--- src/rtl/score_event_scheduler.sv ---
// Game-side score controller: lane hits become score credits scaled by a combo
// multiplier, metered to the external score counter one increment per clock.
//
// state | meaning
// IDLE  | score counter held in clear, waiting for start
// PLAY  | hits/misses scored, credits issued
// DRAIN | out of lives, remaining credits still issued
// OVER  | final score shown, start returns to IDLE
module score_event_scheduler #(
    parameter int LANES      = 4,
    parameter int PEND_W     = 5,
    parameter int COMBO_STEP = 8,
    parameter int MAX_MULT   = 4,
    parameter int LIVES      = 3
) (
    input  logic             clock,
    input  logic             resetn,
    input  logic             start,
    input  logic [LANES-1:0] hit,
    input  logic             miss,
    output logic             increment,
    output logic             score_resetn,
    output logic [7:0]       combo,
    output logic [2:0]       mult,
    output logic [1:0]       lives,
    output logic             busy,
    output logic             overflow,
    output logic             game_over
);

    typedef enum logic [1:0] {S_IDLE, S_PLAY, S_DRAIN, S_OVER} state_t;

    localparam int SUM_W = PEND_W + 12;
    localparam logic [SUM_W-1:0] PEND_MAX = SUM_W'((1 << PEND_W) - 1);

    state_t            r_state, w_state_nxt;
    logic [PEND_W-1:0] r_credits, w_credits_nxt;
    logic [7:0]        r_combo, w_combo_nxt;
    logic [2:0]        r_mult, w_mult_nxt;
    logic [1:0]        r_lives, w_lives_nxt;
    logic              r_overflow, w_overflow_nxt;

    logic [7:0]        w_pop;
    logic              w_issue;
    logic [SUM_W-1:0]  w_add;
    logic [SUM_W-1:0]  w_sum;
    logic              w_clip;
    logic [8:0]        w_combo_sum;
    logic [7:0]        w_combo_hit;
    logic [8:0]        w_mult_raw;

    always_comb begin
        w_pop = '0;
        for (int i = 0; i < LANES; i++) begin
            w_pop = w_pop + {7'd0, hit[i]};
        end
    end

    // Credits: every term uses pre-edge values; issue implies credits >= 1.
    always_comb begin
        w_issue = ((r_state == S_PLAY) || (r_state == S_DRAIN)) && (r_credits != '0);
        w_add   = (r_state == S_PLAY) ? (SUM_W'(w_pop) * SUM_W'(r_mult)) : '0;
        w_sum   = SUM_W'(r_credits) + w_add - SUM_W'(w_issue);
        w_clip  = (w_sum > PEND_MAX);
        w_credits_nxt = w_clip ? PEND_MAX[PEND_W-1:0] : w_sum[PEND_W-1:0];
    end

    always_comb begin
        w_combo_sum = {1'b0, r_combo} + {1'b0, w_pop};
        w_combo_hit = (w_combo_sum > 9'd255) ? 8'hFF : w_combo_sum[7:0];
    end

    always_comb begin
        w_state_nxt    = r_state;
        w_combo_nxt    = r_combo;
        w_lives_nxt    = r_lives;
        w_overflow_nxt = r_overflow | w_clip;
        case (r_state)
            S_IDLE: begin
                if (start) begin
                    w_state_nxt    = S_PLAY;
                    w_combo_nxt    = '0;
                    w_lives_nxt    = 2'(LIVES);
                    w_overflow_nxt = 1'b0;
                end
            end
            S_PLAY: begin
                if (miss) begin
                    w_combo_nxt = '0;
                    w_lives_nxt = (r_lives != 2'd0) ? r_lives - 2'd1 : 2'd0;
                    if (r_lives <= 2'd1) begin
                        w_state_nxt = S_DRAIN;
                    end
                end else begin
                    w_combo_nxt = w_combo_hit;
                end
            end
            S_DRAIN: begin
                if (r_credits == '0) begin
                    w_state_nxt = S_OVER;
                end
            end
            S_OVER: begin
                if (start) begin
                    w_state_nxt = S_IDLE;
                end
            end
            default: w_state_nxt = S_IDLE;
        endcase
    end

    // Multiplier follows the updated combo so it applies from the next cycle.
    always_comb begin
        w_mult_raw = 9'd1 + ({1'b0, w_combo_nxt} / 9'(COMBO_STEP));
        w_mult_nxt = (w_mult_raw > 9'(MAX_MULT)) ? 3'(MAX_MULT) : w_mult_raw[2:0];
    end

    always_ff @(posedge clock or negedge resetn) begin
        if (!resetn) begin
            r_state    <= S_IDLE;
            r_credits  <= '0;
            r_combo    <= '0;
            r_mult     <= 3'd1;
            r_lives    <= 2'(LIVES);
            r_overflow <= 1'b0;
        end else begin
            r_state    <= w_state_nxt;
            r_credits  <= w_credits_nxt;
            r_combo    <= w_combo_nxt;
            r_mult     <= w_mult_nxt;
            r_lives    <= w_lives_nxt;
            r_overflow <= w_overflow_nxt;
        end
    end

    assign increment    = w_issue;
    assign score_resetn = (r_state != S_IDLE);
    assign combo        = r_combo;
    assign mult         = r_mult;
    assign lives        = r_lives;
    assign busy         = (r_credits != '0);
    assign overflow     = r_overflow;
    assign game_over    = (r_state == S_OVER);

endmodule

--- config.mk ---
export PLATFORM = ihp-sg13g2
export DESIGN_NAME = score_event_scheduler
export DESIGN_NICKNAME = d
export VERILOG_FILES = /design/src/rtl/score_event_scheduler.sv
export SDC_FILE = /design/constraint.sdc
export NUM_CORES = 1
export LEC_CHECK = 0
export ABC_AREA = 1
export BUFFER_PORTS_ARGS = -buffer_cell sg13g2_buf_2
export CAP_MARGIN = 10
export CORE_MARGIN = 20
export CORE_UTILIZATION = 35
export CTS_BUF_LIST = sg13g2_buf_8
export CTS_CLUSTER_SIZE = 5
export DETAILED_ROUTE_END_ITERATION = 7
export HOLD_SLACK_MARGIN = 0.1
export MAX_ROUTING_LAYER = Metal4
export PLACE_DENSITY_LB_ADDON = 0.3
export SYNTH_ARGS = -nofsm -noshare
export SYNTH_HDL_FRONTEND = slang
export SYNTH_SLANG_ARGS = --single-unit
--- constraint.sdc ---
create_clock -name clock -period 4.9 [get_ports clock]
set_input_delay 0.98 -clock clock [delete_from_list [all_inputs] [get_ports clock]]
set_output_delay 0.98 -clock clock [all_outputs]
set_load 0.05 [all_outputs]
[After elaboration in Yosys (flattened, before gate mapping)]
Cells that the tools add are included.
Word-level totals
  flip-flop bits (word level): 21
  output and inout bits: 18
  word-level logic and storage cells: 59
Cells by class
  add/subtract/negate cells: 8
  multiply operators: 1
  order comparisons: 4
  equal/unequal tests: 8
  muxes and demuxes: 19
  bitwise operators: 1
  reductions and logical operators: 11
Operators by type and width (number)
  8-bit two-way mux: 3
  17-bit by 5-bit > comparator with 1-bit output, second input constant: 1
  2-bit two-way mux: 8
  8-bit one-hot mux with 2 select lines: 1
  8-bit by 4-bit adder with 9-bit output: 1
  9-bit by 8-bit > comparator with 1-bit output, second input constant: 1
  8-bit by 1-bit subtractor with 9-bit output: 1
  5-bit by 7-bit adder with 8-bit output: 1
  2-bit one-hot mux with 4 select lines: 1
  4-bit by 3-bit multiplier with 7-bit output: 1
  7-bit two-way mux: 1
  1-bit by 5-bit adder with 6-bit output, first input constant: 1
  6-bit by 3-bit > comparator with 1-bit output, second input constant: 1
  2-bit inequality test, second input constant: 3
  2-bit nonzero test: 3
  5-bit logical NOT: 1
  5-bit two-way mux: 1
  5-bit AND reduction: 1
  5-bit nonzero test: 1
  3-bit by 1-bit adder with 4-bit output: 1
  2-bit equality test, second input constant: 2
  2-bit by 1-bit inequality test with 1-bit output, second input constant: 2
  2-bit one-hot mux with 2 select lines: 1
  2-bit by 1-bit adder with 3-bit output: 1
  12 further kinds: 13

[Longest topological paths before layout]
Gate-level depths: netlist of run 1.
  depth in word-level cells: 11
  gate-level depth with buffers: 22

[Worst setup path before layout of run 1]
No wires, ideal clock.
  kind: input port to flip-flop
  start point: in hit[1]
  end point: reg r_mult[1], in the netlist mult[1]
  arrival time: 2397 ps
  required time: 4781 ps
  setup slack: 2383 ps
  cell stages on the path: 19
  cells stage by stage: inv_2 > nand2_2 > nand3_1 > nand3_1 > nand2_2 > nand2_2 > nor2_2 > a21oi_2 > nor2b_2 > a21oi_2 > nand2b_2 > nor2_2 > nand4_1 > o21ai_1 > nand2_1 > o21ai_1 > nand2_2 > nand2_2 > nor2_2
On the way
  cells in the longest elaborated chain, start to end: 11
Ends and longest elaborated chain
  start: declaration: RTL line 19  | input logic [LANES-1:0] hit,
  1-bit by 1-bit adder with 2-bit output *: RTL line 55  | w_pop = w_pop + {7'd0, hit[i]};
  2-bit by 1-bit adder with 3-bit output *: RTL line 55
  3-bit by 1-bit adder with 4-bit output *: RTL line 55
  8-bit by 4-bit adder with 9-bit output *: RTL line 69  | w_combo_sum = {1'b0, r_combo} + {1'b0, w_pop};
  9-bit by 8-bit > comparator with 1-bit output: RTL line 70  | w_combo_hit = (w_combo_sum > 9'd255) ? 8'hFF : w_combo_sum[7:0];
  8-bit two-way mux *: RTL line 70
  8-bit two-way mux *: RTL line 88  | if (miss) begin
  8-bit one-hot mux with 2 select lines *: RTL line 78  | case (r_state)
  named net w_combo_nxt[4]: RTL line 38  | logic [7:0] r_combo, w_combo_nxt;
  1-bit by 5-bit adder with 6-bit output *: RTL line 114  | w_mult_raw = 9'd1 + ({1'b0, w_combo_nxt} / 9'(COMBO_STEP));
  6-bit by 3-bit > comparator with 1-bit output: RTL line 115  | w_mult_nxt = (w_mult_raw > 9'(MAX_MULT)) ? 3'(MAX_MULT) : w_mult_raw[2:0];
  3-bit two-way mux *: RTL line 115
  named net w_mult_nxt[1]: RTL line 39  | logic [2:0] r_mult, w_mult_nxt;
  end signal: assignment: RTL line 130  | r_mult <= w_mult_nxt;
  end: declaration: RTL line 39
The timed path passes the listed nets; every way through them passes the cells marked *.
A chain may end at the register's enable or synchronous reset.

[Final worst setup path of run 1]
  start point: in hit[1]
  end point: reg r_overflow, in the netlist overflow
On the way
  cells in the longest elaborated chain, start to end: 11
Ends and longest elaborated chain
  1-bit by 1-bit adder with 2-bit output *: RTL line 55
  2-bit by 1-bit adder with 3-bit output *: RTL line 55
  3-bit by 1-bit adder with 4-bit output *: RTL line 55
  4-bit by 3-bit multiplier with 7-bit output *: RTL line 62  | w_add = (r_state == S_PLAY) ? (SUM_W'(w_pop) * SUM_W'(r_mult)) : '0;
  7-bit two-way mux *: RTL line 62
  5-bit by 7-bit adder with 8-bit output *: RTL line 63  | w_sum = SUM_W'(r_credits) + w_add - SUM_W'(w_issue);
  8-bit by 1-bit subtractor with 9-bit output *: RTL line 63
  17-bit by 5-bit > comparator with 1-bit output *: RTL line 64  | w_clip = (w_sum > PEND_MAX);
  1-bit bitwise OR *: RTL line 77  | w_overflow_nxt = r_overflow | w_clip;
  1-bit two-way mux: RTL line 80  | if (start) begin
  1-bit two-way mux *: RTL line 78
  named net w_overflow_nxt: RTL line 41  | logic r_overflow, w_overflow_nxt;
  end signal: assignment: RTL line 132  | r_overflow <= w_overflow_nxt;
  end: declaration: RTL line 41
Marks and branches as above.

==> results of run 1 <==
## layout make-up
type,count,area share
Multi-Input combinational cell,146,0.4640
Sequential cell,21,0.3430
Timing Repair Buffer,28,0.08288
Inverter,35,0.06534
Clock buffer,5,0.03932
Clock inverter,3,0.005445
## sequential cells by signal (all words and copies together), names as in the netlist
register   flops
combo          8
lives          2
mult           3
overflow       1
r_credits      5
r_state        2
## Yosys cell counts, types with 2 or more instances
library cell,number,area [um^2]
sg13g2_a21o_1,5,63.50
sg13g2_a21oi_1,10,90.72
sg13g2_a21oi_2,2,29.03
sg13g2_and2_1,3,27.22
sg13g2_dfrbpq_1,21,1029
sg13g2_inv_1,32,174.2
sg13g2_inv_2,3,21.77
sg13g2_nand2_1,39,283.0
sg13g2_nand2_2,12,130.6
sg13g2_nand2b_1,3,27.22
sg13g2_nand3_1,13,117.9
sg13g2_nand4_1,5,54.43
sg13g2_nor2_1,14,101.6
sg13g2_nor2_2,4,43.55
sg13g2_nor2b_1,4,36.29
sg13g2_nor2b_2,2,25.40
sg13g2_o21ai_1,13,117.9
sg13g2_xnor2_1,14,203.2
## worst max-delay path: stages
cell	delay, ns
sg13g2_buf_2	0.07
sg13g2_inv_2	0.03
sg13g2_nand2_2	0.05
sg13g2_nand3_1	0.06
sg13g2_nand3_1	0.17
sg13g2_nand2_2	0.08
sg13g2_nand2_2	0.09
sg13g2_nor2b_2	0.08
sg13g2_nand2_1	0.09
sg13g2_nand2_1	0.06
sg13g2_nand3_1	0.10
sg13g2_nand3_1	0.08
sg13g2_nand2_2	0.08
sg13g2_a21oi_1	0.12
sg13g2_a21oi_1	0.08
sg13g2_o21ai_1	0.17
sg13g2_nand2_1	0.08
sg13g2_nand2_1	0.05
sg13g2_nand2_2	0.09
sg13g2_a21oi_1	0.08
## how the worst max path moves through the flow
stage	start	end	slack (ns)	cells past startpoint
floorplan	hit[1]	mult[1]	2.38	19
global placement	hit[1]	overflow	2.10	21
detailed placement	hit[1]	overflow	2.06	20
CTS	hit[1]	overflow	2.20	20
global route	hit[0]	overflow	1.97	22
finish	hit[1]	overflow	2.21	20
## kinds of logic after synthesis
logic type / count (synthesis)
simple gates: 100
buf+inv: 36
xor+xnor: 15
flops: 21
compound gates: 31
## stage by stage
step,setup slack [ns],instances,util,hold WS (ns)
3_5_place_dp,2.064,230,0.3987,0.2879
6_report,2.213,238,0.4174,0.2935
3_3_place_gp,2.101,230,0.3987,0.2861
4_1_cts,2.205,238,0.4174,0.2961
2_1_floorplan,2.383,203,-,0.2865
5_1_grt,1.970,238,0.4174,0.3139
## power breakdown
group,internal (mW),switching (mW)
clock,0.0770,0.0453
combinational,0.137,0.244
sequential,0.317,0.0226
## layer usage
layer	vias up	global-route usage
Metal5	-	-
Metal4	0	0
Metal3	15	0.06107
Metal2	536	0.1103
Metal1	723	-
==> metrics.log, run 1 <==
INFO  metric status = complete, no violations
INFO  metric metal4RoutedLength = 38 um
INFO  metric finish.net_count = between 200 and 250
INFO  metric synthesized_netlist_cell_count = 203
INFO  metric syn-cell-area = 2624 um^2
INFO  metric p_per_area = roughly 280 nW/um^2
INFO  metric worst_setup_path_end_kind = register
INFO  metric detail-route-antenna-nets = 0
INFO  metric max_slew.worst_pin.slew = around 0.36 ns
INFO  metric final_cell_mix = sg13g2_nand2_1, sg13g2_inv_1, sg13g2_buf_2
INFO  metric setup.worst_path.start_class = input pin
INFO  metric gp_congestion = 0.5932
INFO  metric hp-class = register to register
INFO  metric reg2reg_setup_slack = 2.99 ns
INFO  metric worstPathMaxFanout = 6
INFO  metric postPlaceCellArea = 2865 um^2
INFO  metric area_taken_by_multi_input_logic_gates = 1392 um^2
INFO  metric cts_tree = done
INFO  metric worstSetupPathType = input pin to register
INFO  metric metal3_wirelength = 1861 um
INFO  metric place_hpwl = 3693 um
INFO  metric drt-vias-per-instance = around 5.4
INFO  metric period_share = 0.5483
INFO  metric ys_types = 22
INFO  metric drt-total-wl = 4460 um
INFO  metric detail_route.drc_violations = 0
INFO  metric hold_path.startpoint = overflow
INFO  metric power.static_leakage = 269.9 nW
INFO  metric drt_first_iter_violations = 53
INFO  metric rsz_0062_raised_after_global_routing = no
INFO  metric synth_fp_nets = 211
INFO  metric post_synth_mux_area_share = 0
INFO  metric layout_cell_share_with_drive_strength_beyond_1 = 0.2269
INFO  metric yosys.area_share.xor_xnor = 0.08299
INFO  metric clock_tree.root_cell = sg13g2_buf_8
INFO  metric floorplan.initialDensity = 0.3652
INFO  metric synth_flop_cell = sg13g2_dfrbpq_1
INFO  metric clock-skew-final = 0.001865 ns
INFO  metric diodes = 0
INFO  metric fmax = about 0.37 GHz
INFO  metric syn_area_per_cell = around 13 um^2
INFO  metric floorplan.die.height = 126.6 um
INFO  metric arrival = 2.70 ns
INFO  metric simple_gate_share_of_the_synthesized_area = 0.3285
INFO  metric grt_pass1_wl = around 7500 um
INFO  metric die_width = approximately 130 um
INFO  metric synth_comb_area_leader = simple AND/OR/NAND/NOR gates
INFO  metric wl_per_cell = about 19 um
INFO  metric area_fraction_in_compound_gates_after_synthesis = 0.1189
INFO  metric crit_required = 4.92 ns
INFO  metric antenna_found_initial = 0
INFO  metric seq_area = between 1000 and 1500 um^2
INFO  metric grt_start_max_net_pins = 9
INFO  metric setup_viol = 0
INFO  metric maximum_capacitance_violations = 0
INFO  metric dr.pass1.iters = 4
INFO  metric post_cts_repair_resize_count = 0
INFO  metric cts.repair_timing.setup_buffer_count = 0
INFO  metric reg2reg_to = overflow
INFO  metric fp-row-count = 22
INFO  metric synthesis.yosys.warnings = 1
INFO  metric fin_max_slew_vios = 0
INFO  metric gr-total-overflow = 0
INFO  metric path_clk_slew = ~0.030 ns
INFO  metric maxSlewHeadroom = 0.8566
INFO  metric syn2layout_area_growth = 14.32%
INFO  metric cts.path.max_buffers = 2
INFO  metric fp.dieArea = 16,020 um^2
INFO  metric ys_seq_area_frac = 0.3921
INFO  metric fin_crit = between 2 and 3 ns
INFO  metric vias = 1,274
INFO  metric grt_util_all_layers = 0.05751
INFO  metric reg2reg_depth = 15
INFO  metric synth-seq-cells = 21
INFO  metric clkLatencyLatePin = 0.14 ns
INFO  metric layout.filler_cells = ~480
INFO  metric setup_total_negative_slack = 0 ns
INFO  metric htreeDepth = 2
INFO  metric highest_layer = Metal4
INFO  metric core_region_area = 7185 um^2
INFO  metric first_global_vias = around 1,300
INFO  metric timing.final.hold_violations = 0
INFO  metric stdcell_area = between 2000 and 3000 um^2
INFO  metric vdd_ir_drop_max = 5.688 mV
INFO  metric ctsHoldBuffers = 0
INFO  metric floorplan.io_pins = 26
INFO  metric whs_path_depth = 2
INFO  metric route.layer.metal2.wl = 2560 um
INFO  metric totalPowerFinal = 842.9 uW
INFO  metric timing.rr.start = r_state[0]
INFO  metric tapcell.inserted = 0
INFO  metric cts_buffers = 5
INFO  metric clock-sinks = 21
INFO  metric min_to = overflow
INFO  metric mostFrequentLayoutCell = sg13g2_nand2_1
INFO  metric buffer_ports.inserted = 25
INFO  metric pins_over_their_fanout_limit = 0
Power figures use the tool's default switching activity.
==> run 2, diff against run 1 <==
==> constraint.sdc (replaced) <==
create_clock -name clock -period 2.2 [get_ports clock]
set_input_delay 0.44 -clock clock [delete_from_list [all_inputs] [get_ports clock]]
set_output_delay 0.44 -clock clock [all_outputs]
set_load 0.05 [all_outputs]
==> metrics.log, run 2 (synthesis gave the netlist of run 1 again) <==
INFO  metric crit_required = ~2.2 ns
INFO  metric floorplan.initialDensity = 0.3652
INFO  metric detail_route.drc_violations = 0
INFO  metric detail-route-antenna-nets = 0
INFO  metric drt-vias-per-instance = 5.416
INFO  metric fmax = between 0.4 and 0.5 GHz
INFO  metric setup.worst_path.start_class = input pin
INFO  metric metal4RoutedLength = 111 um
INFO  metric ctsHoldBuffers = 0
INFO  metric maxSlewHeadroom = 0.8645
INFO  metric clkLatencyLatePin = 0.14 ns
INFO  metric gp_congestion = 0.5941
INFO  metric diodes = 0
INFO  metric power_switching_share = 0.3722
INFO  metric mostFrequentLayoutCell = sg13g2_inv_1
INFO  metric htreeDepth = 2
INFO  metric grt_util_all_layers = 0.05921
INFO  metric p_sw = about 730 uW
INFO  metric clock_tree.root_cell = sg13g2_buf_8
INFO  metric worstPathCellList = buf_8, inv_4, nand2_2, nand3_1, nand3_1, nand2_2, nand2_2, buf_1, nor2_2, a21oi_2, nor2b_2, a21oi_2, nand2b_2, nor2_2, nand4_1, o21ai_1, nand2_1, o21ai_1, nand2_2, nand2_2, nor2_2
INFO  metric finish.net_count = 264
INFO  metric crit_path_frequent_cell = sg13g2_nand2_2
INFO  metric fp-row-count = 22
INFO  metric vias = 1,392
INFO  metric pwr-share-comb = 0.472
INFO  metric p_per_area = 599.8 nW/um^2
INFO  metric cpMaxStageDelayCell = sg13g2_nand4_1
INFO  metric highest_layer = Metal4
INFO  metric dr.pass1.iters = 4
INFO  metric antenna_found_initial = 0
INFO  metric vdd_ir_drop_max = 5.967 mV
INFO  metric setup_total_negative_slack = 0 ns
INFO  metric place_hpwl = 3677 um
INFO  metric worstSetupPathType = input pin to register
INFO  metric postPlaceCellArea = just under 3000 um^2
INFO  metric grt_start_max_net_pins = 8
INFO  metric stdcell_area = 3257 um^2
INFO  metric buffer_ports.inserted = 25
INFO  metric wl_per_cell = 18.82 um
INFO  metric pins_over_their_fanout_limit = 0
INFO  metric tapcell.inserted = 0
INFO  metric timing.final.hold_violations = 0
INFO  metric rsz_0062_raised_after_global_routing = yes
INFO  metric fin_crit = ~2.1 ns
INFO  metric grt_pass1_wl = 7725 um
INFO  metric route.layer.metal2.wl = approximately 2600 um
INFO  metric drt_first_iter_violations = 41
INFO  metric path_clk_slew = 0.03 ns
INFO  metric die_width = 126.6 um
INFO  metric critical_path.max_stage_delay = 0.21 ns
INFO  metric arrival = 2.13 ns
INFO  metric core_region_area = 7185 um^2
INFO  metric max_slew.worst_pin.slew = 0.3397 ns
INFO  metric clock-sinks = 21
INFO  metric cts_tree = done
INFO  metric worst_setup_path_end_kind = register
INFO  metric hp-class = register to register
INFO  metric gr-total-overflow = 0
INFO  metric fp.dieArea = 16,020 um^2
INFO  metric power.static_leakage = between 200 and 300 nW
INFO  metric layout_cell_share_with_drive_strength_beyond_1 = 0.2646
INFO  metric final_cell_mix = sg13g2_inv_1, sg13g2_nand2_1, sg13g2_buf_2
INFO  metric clock-skew-final = 0.002483 ns
INFO  metric status = complete, no violations
INFO  metric floorplan.io_pins = 26
INFO  metric fin_max_slew_vios = 0
INFO  metric clock_power_share = 0.140
INFO  metric cell_internal_pwr = 1.226 mW
INFO  metric largest_register_ffs = 8
INFO  metric cts.path.max_buffers = 2
INFO  metric first_global_vias = 1,405
INFO  metric period_share = 0.9538
INFO  metric seq_power_share = 0.387
INFO  metric setup_viol = 0
INFO  metric metal3_wirelength = roughly 2100 um
INFO  metric drt-total-wl = 4838 um
INFO  metric worstPathMaxFanout = 5
INFO  metric syn2layout_area_growth = 24.14%
INFO  metric maximum_capacitance_violations = 0
INFO  metric cts_buffers = 5
INFO  metric floorplan.die.height = 126.6 um
-- run 2: changes by cell type in the layout (fill, tap and decap cells not counted) --
cell,before,now
sg13g2_inv_4,0,1
sg13g2_nand2_2,12,21
sg13g2_a21oi_1,10,8
sg13g2_nand2_1,39,30
sg13g2_a21oi_2,2,4
sg13g2_buf_16,0,1
sg13g2_nor2_1,14,11
sg13g2_buf_8,5,6
sg13g2_inv_8,0,1
sg13g2_nor2_2,4,7
sg13g2_buf_1,3,22
sg13g2_buf_2,25,23
sg13g2_inv_2,3,1
-- run 2: final timing paths --
kind                             from      endpoint  slack [ns]  depth (start not counted)
setup / recovery               hit[1]       mult[1]        0.10                         21
hold / removal               lives[0]      lives[1]        0.31                          2
setup reg to reg           r_state[0]  r_credits[4]        0.51                         15
hold reg to reg              lives[0]      lives[1]        0.31                          2
max in group asynchronous      resetn      combo[0]        1.25                          3
min in group asynchronous      resetn       mult[1]        0.52                          1
-- run 2: cell type report --
cell class / count / area, um^2
sequential: 21 / 1029
clock buffer: 5 / 117.9
inverter: 35 / 210.5
fill: 468 / 3928
timing repair buffer: 47 / 437.3
multi-input combinational: 146 / 1446
clock inverter: 3 / 16.33
-- run 2: worst max-delay path, delay by kind of cell --
| family | cells | cell delay, ns |
|---|---|---|
| buffers and inverters | 3 | 0.18 |
| AND/OR/NAND/NOR | 14 | 1.23 |
| AO/OA/AOI/OAI | 4 | 0.26 |
-- run 2: timing repair --
action                                  CTS  global route
endpoints found under the setup margin    0             7
setup buffers                             0            13
resized for setup                         0            20
-- run 2: layer usage --
layer,global-route usage,vias to the layer above
Metal5,-,-
Metal4,0,0
Metal3,0.06711,24
Metal2,0.1079,607
Metal1,-,761
-- run 2: stage by stage --
stage / util / total power, mW / cells / hold slack [ns] / setup slack [ns]
final: 0.4533 / 1.953 / 257 / 0.3142 / 0.1016
after global routing: 0.4533 / 2.082 / 257 / 0.3277 / -0.06929
after CTS: 0.4235 / 1.915 / 244 / 0.3135 / 0.07640
after detailed placement: 0.4048 / 1.635 / 236 / 0.3054 / -0.06692
after global placement: 0.4048 / 1.626 / 236 / 0.2842 / 0.002493
after floorplan: - / 1.416 / 203 / 0.2865 / 0.2231
-- run 2: power groups by stage --
stage	combinational, mW	sequential, mW	clock [mW]
2_1_floorplan	0.608	0.809	0
3_3_place_gp	0.867	0.759	0
3_5_place_dp	0.873	0.762	0
4_1_cts	0.879	0.757	0.278
5_1_grt	1.02	0.767	0.295
6_report	0.923	0.756	0.274
==> run 3, diff against run 2 <==
--- a/config.mk
+++ b/config.mk
@@ -9,7 +9,7 @@
 export BUFFER_PORTS_ARGS = -buffer_cell sg13g2_buf_2
 export CAP_MARGIN = 10
 export CORE_MARGIN = 20
-export CORE_UTILIZATION = 35
+export CORE_UTILIZATION = 47
 export CTS_BUF_LIST = sg13g2_buf_8
 export CTS_CLUSTER_SIZE = 5
 export DETAILED_ROUTE_END_ITERATION = 7
==> metrics.log, run 3 (synthesis gave the netlist of run 1 again) <==
INFO  metric worst_setup_path_end_kind = register
INFO  metric final_cell_mix = sg13g2_inv_1, sg13g2_nand2_1, sg13g2_buf_2
INFO  metric worstPathCellList = buf_2, inv_2, nand2_2, nand3_1, nand3_1, nand2_2, buf_1, nand3_1, nand2_1, nand2_2, nand2_2, nand2_2, nand2_2, nand2_2, xnor2_1, xnor2_1, o21ai_1, nand2_1, nand2_2, nand2_2, a21oi_2
INFO  metric clock-sinks = 21
INFO  metric rsz_0062_raised_after_global_routing = yes
INFO  metric detail-route-antenna-nets = 0
INFO  metric fin_crit = 2.050 ns
INFO  metric maxSlewHeadroom = 0.8785
INFO  metric crit_required = 2.22 ns
INFO  metric arrival = 2.07 ns
INFO  metric grt_util_all_layers = 0.06901
INFO  metric setup_viol = 0
INFO  metric core_region_area = 5343 um^2
INFO  metric globalRoutemetal2Util = 0.1249
INFO  metric whs_path_depth = 2
INFO  metric critical_path.max_stage_delay = ~0.15 ns
INFO  metric crit_path_frequent_cell = sg13g2_nand2_2
INFO  metric place_hpwl = between 3000 and 4000 um
INFO  metric layout.cells.non_filler = approximately 250
INFO  metric drt-total-wl = 4398 um
INFO  metric fp-row-count = 19
INFO  metric setup.worst_path.start_class = input pin
INFO  metric path_clk_slew = 0.03 ns
INFO  metric vias = 1,310
INFO  metric grt_most_used_layer = Metal2
INFO  metric finish.net_count = 254
INFO  metric antenna_found_initial = 0
INFO  metric syn2layout_area_growth = 19.29%
INFO  metric cts.path.max_buffers = 2
INFO  metric wl_per_cell = 17.81 um
INFO  metric gr-total-overflow = 0
INFO  metric grt_use_metal4 = 0
INFO  metric layout_cell_share_with_drive_strength_beyond_1 = 0.2874
INFO  metric vdd_ir_drop_max = 12.03 mV
INFO  metric buffer_ports.inserted = 25
INFO  metric placed_cells_incl_taps = 234
INFO  metric cts_buffers = 5
INFO  metric floorplan.die.height = around 110 um
INFO  metric first_global_vias = roughly 1,300
INFO  metric maximum_capacitance_violations = 0
INFO  metric p_per_area = between 600 and 700 nW/um^2
INFO  metric grt_start_max_net_pins = 9
INFO  metric status = complete, no violations
INFO  metric floorplan.initialDensity = 0.4910
INFO  metric largest_register_ffs = 8
INFO  metric die_width = 114.7 um
INFO  metric fin_max_slew_vios = 0
INFO  metric worstSetupPathType = input pin to register
INFO  metric route.layer.metal2.wl = 2391 um
INFO  metric metal3_wirelength = 1942 um
INFO  metric cpMaxStageDelayCell = sg13g2_nand3_1
INFO  metric max_slew.worst_pin.slew = between 0.3 and 0.4 ns
INFO  metric metal4RoutedLength = 65 um
INFO  metric grt_pass1_wl = 7041 um
INFO  metric diodes = 0
INFO  metric clkLatencyLatePin = 0.14 ns
INFO  metric setup_slack = 0.1501 ns
INFO  metric drt_first_iter_violations = 32
INFO  metric htreeDepth = 2
INFO  metric clock_tree.root_cell = sg13g2_buf_8
INFO  metric gr-usage-metal3 = 0.07895
INFO  metric ctsHoldBuffers = 0
INFO  metric worstPathMaxFanout = 6
INFO  metric gp_congestion = 0.5955
INFO  metric floorplan.io_pins = 26
INFO  metric placement.setup.worst_slack = -0.02185 ns
INFO  metric detail_route.drc_violations = 0
INFO  metric period_share = 0.9318
INFO  metric reg2reg_setup_slack = 0.42 ns
INFO  metric timing.final.hold_violations = 0
INFO  metric hp-class = register to register
INFO  metric dr.pass1.iters = 4
INFO  metric reg2reg_depth = 15
INFO  metric cts_tree = done
INFO  metric pins_over_their_fanout_limit = 0
INFO  metric fmax = about 0.49 GHz
INFO  metric drt-vias-per-instance = around 5.3
INFO  metric fp.dieArea = about 13,000 um^2
INFO  metric power.static_leakage = 154.6 nW
INFO  metric tapcell.inserted = 0
INFO  metric mostFrequentLayoutCell = sg13g2_inv_1
INFO  metric clock-skew-final = about 0.0016 ns
## run 3: cell types whose count changed in the layout (fill, tap and decap cells not counted)
cell | previous run | this run
sg13g2_nand2_1 | 30 | 31
sg13g2_buf_1 | 22 | 10
sg13g2_buf_8 | 6 | 5
sg13g2_inv_2 | 1 | 3
sg13g2_inv_4 | 1 | 0
sg13g2_buf_2 | 23 | 27
sg13g2_inv_8 | 1 | 0
sg13g2_a21oi_2 | 4 | 6
sg13g2_a21oi_1 | 8 | 6
sg13g2_nand2_2 | 21 | 20
sg13g2_buf_16 | 1 | 0
## run 3: routing by layer
layer   part of all wire  vias up
Metal3              0.44       12
Metal2              0.54      554
Metal4             0.015        0
Metal5                 0        -
Metal1                 -      744
## run 3: worst paths after layout
| path | from | endpoint |
|---|---|---|
| max reg2reg | r_state[0] | overflow |
| max | hit[1] | overflow |
| max in group asynchronous | resetn | combo[4] |
| min reg2reg | overflow | overflow |
| min | overflow | overflow |
| min in group asynchronous | resetn | r_credits[3] |
## run 3: worst max-delay path: cells and delay by family
kind | cells | cell delay, ns
AO/OA/AOI/OAI | 2 | 0.22
XOR/XNOR | 2 | 0.26
buffers and inverters | 3 | 0.19
AND/OR/NAND/NOR | 14 | 0.93
## run 3: power breakdown
part | total (mW) | internal [mW] | switching (mW)
combinational | 0.880 | 0.332 | 0.549
clock | 0.274 | 0.172 | 0.102
sequential | 0.757 | 0.706 | 0.0504
## run 3: stage by stage
| step | cell area [um^2] | utilization | total power [mW] | setup TNS (ns) | hold WS, ns |
|---|---|---|---|---|---|
| 2_1_floorplan | 2624 | - | 1.416 | 0 | 0.2865 |
| 3_3_place_gp | 2896 | 0.5419 | 1.603 | -0.0007079 | 0.2863 |
| 3_5_place_dp | 2896 | 0.5419 | 1.611 | -0.02185 | 0.3023 |
| 4_1_cts | 3030 | 0.5671 | 1.893 | 0 | 0.3145 |
| 5_1_grt | 3130 | 0.5857 | 2.031 | -0.02275 | 0.3206 |
| 6_report | 3130 | 0.5857 | 1.911 | 0 | 0.3017 |
## run 3: repair_timing
item | in CTS | in global routing
setup buffers | 0 | 5
setup endpoints to repair | 0 | 8
resized for setup | 0 | 15
## run 3: area by class of cell
cell class                      instances  area (um^2)
Fill cell                             303         2214
Multi-Input combinational cell        146         1453
Sequential cell                        21         1029
Timing Repair Buffer                   37        317.5
Inverter                               35        196.0
Clock buffer                            5        117.9
Clock inverter                          3        16.33
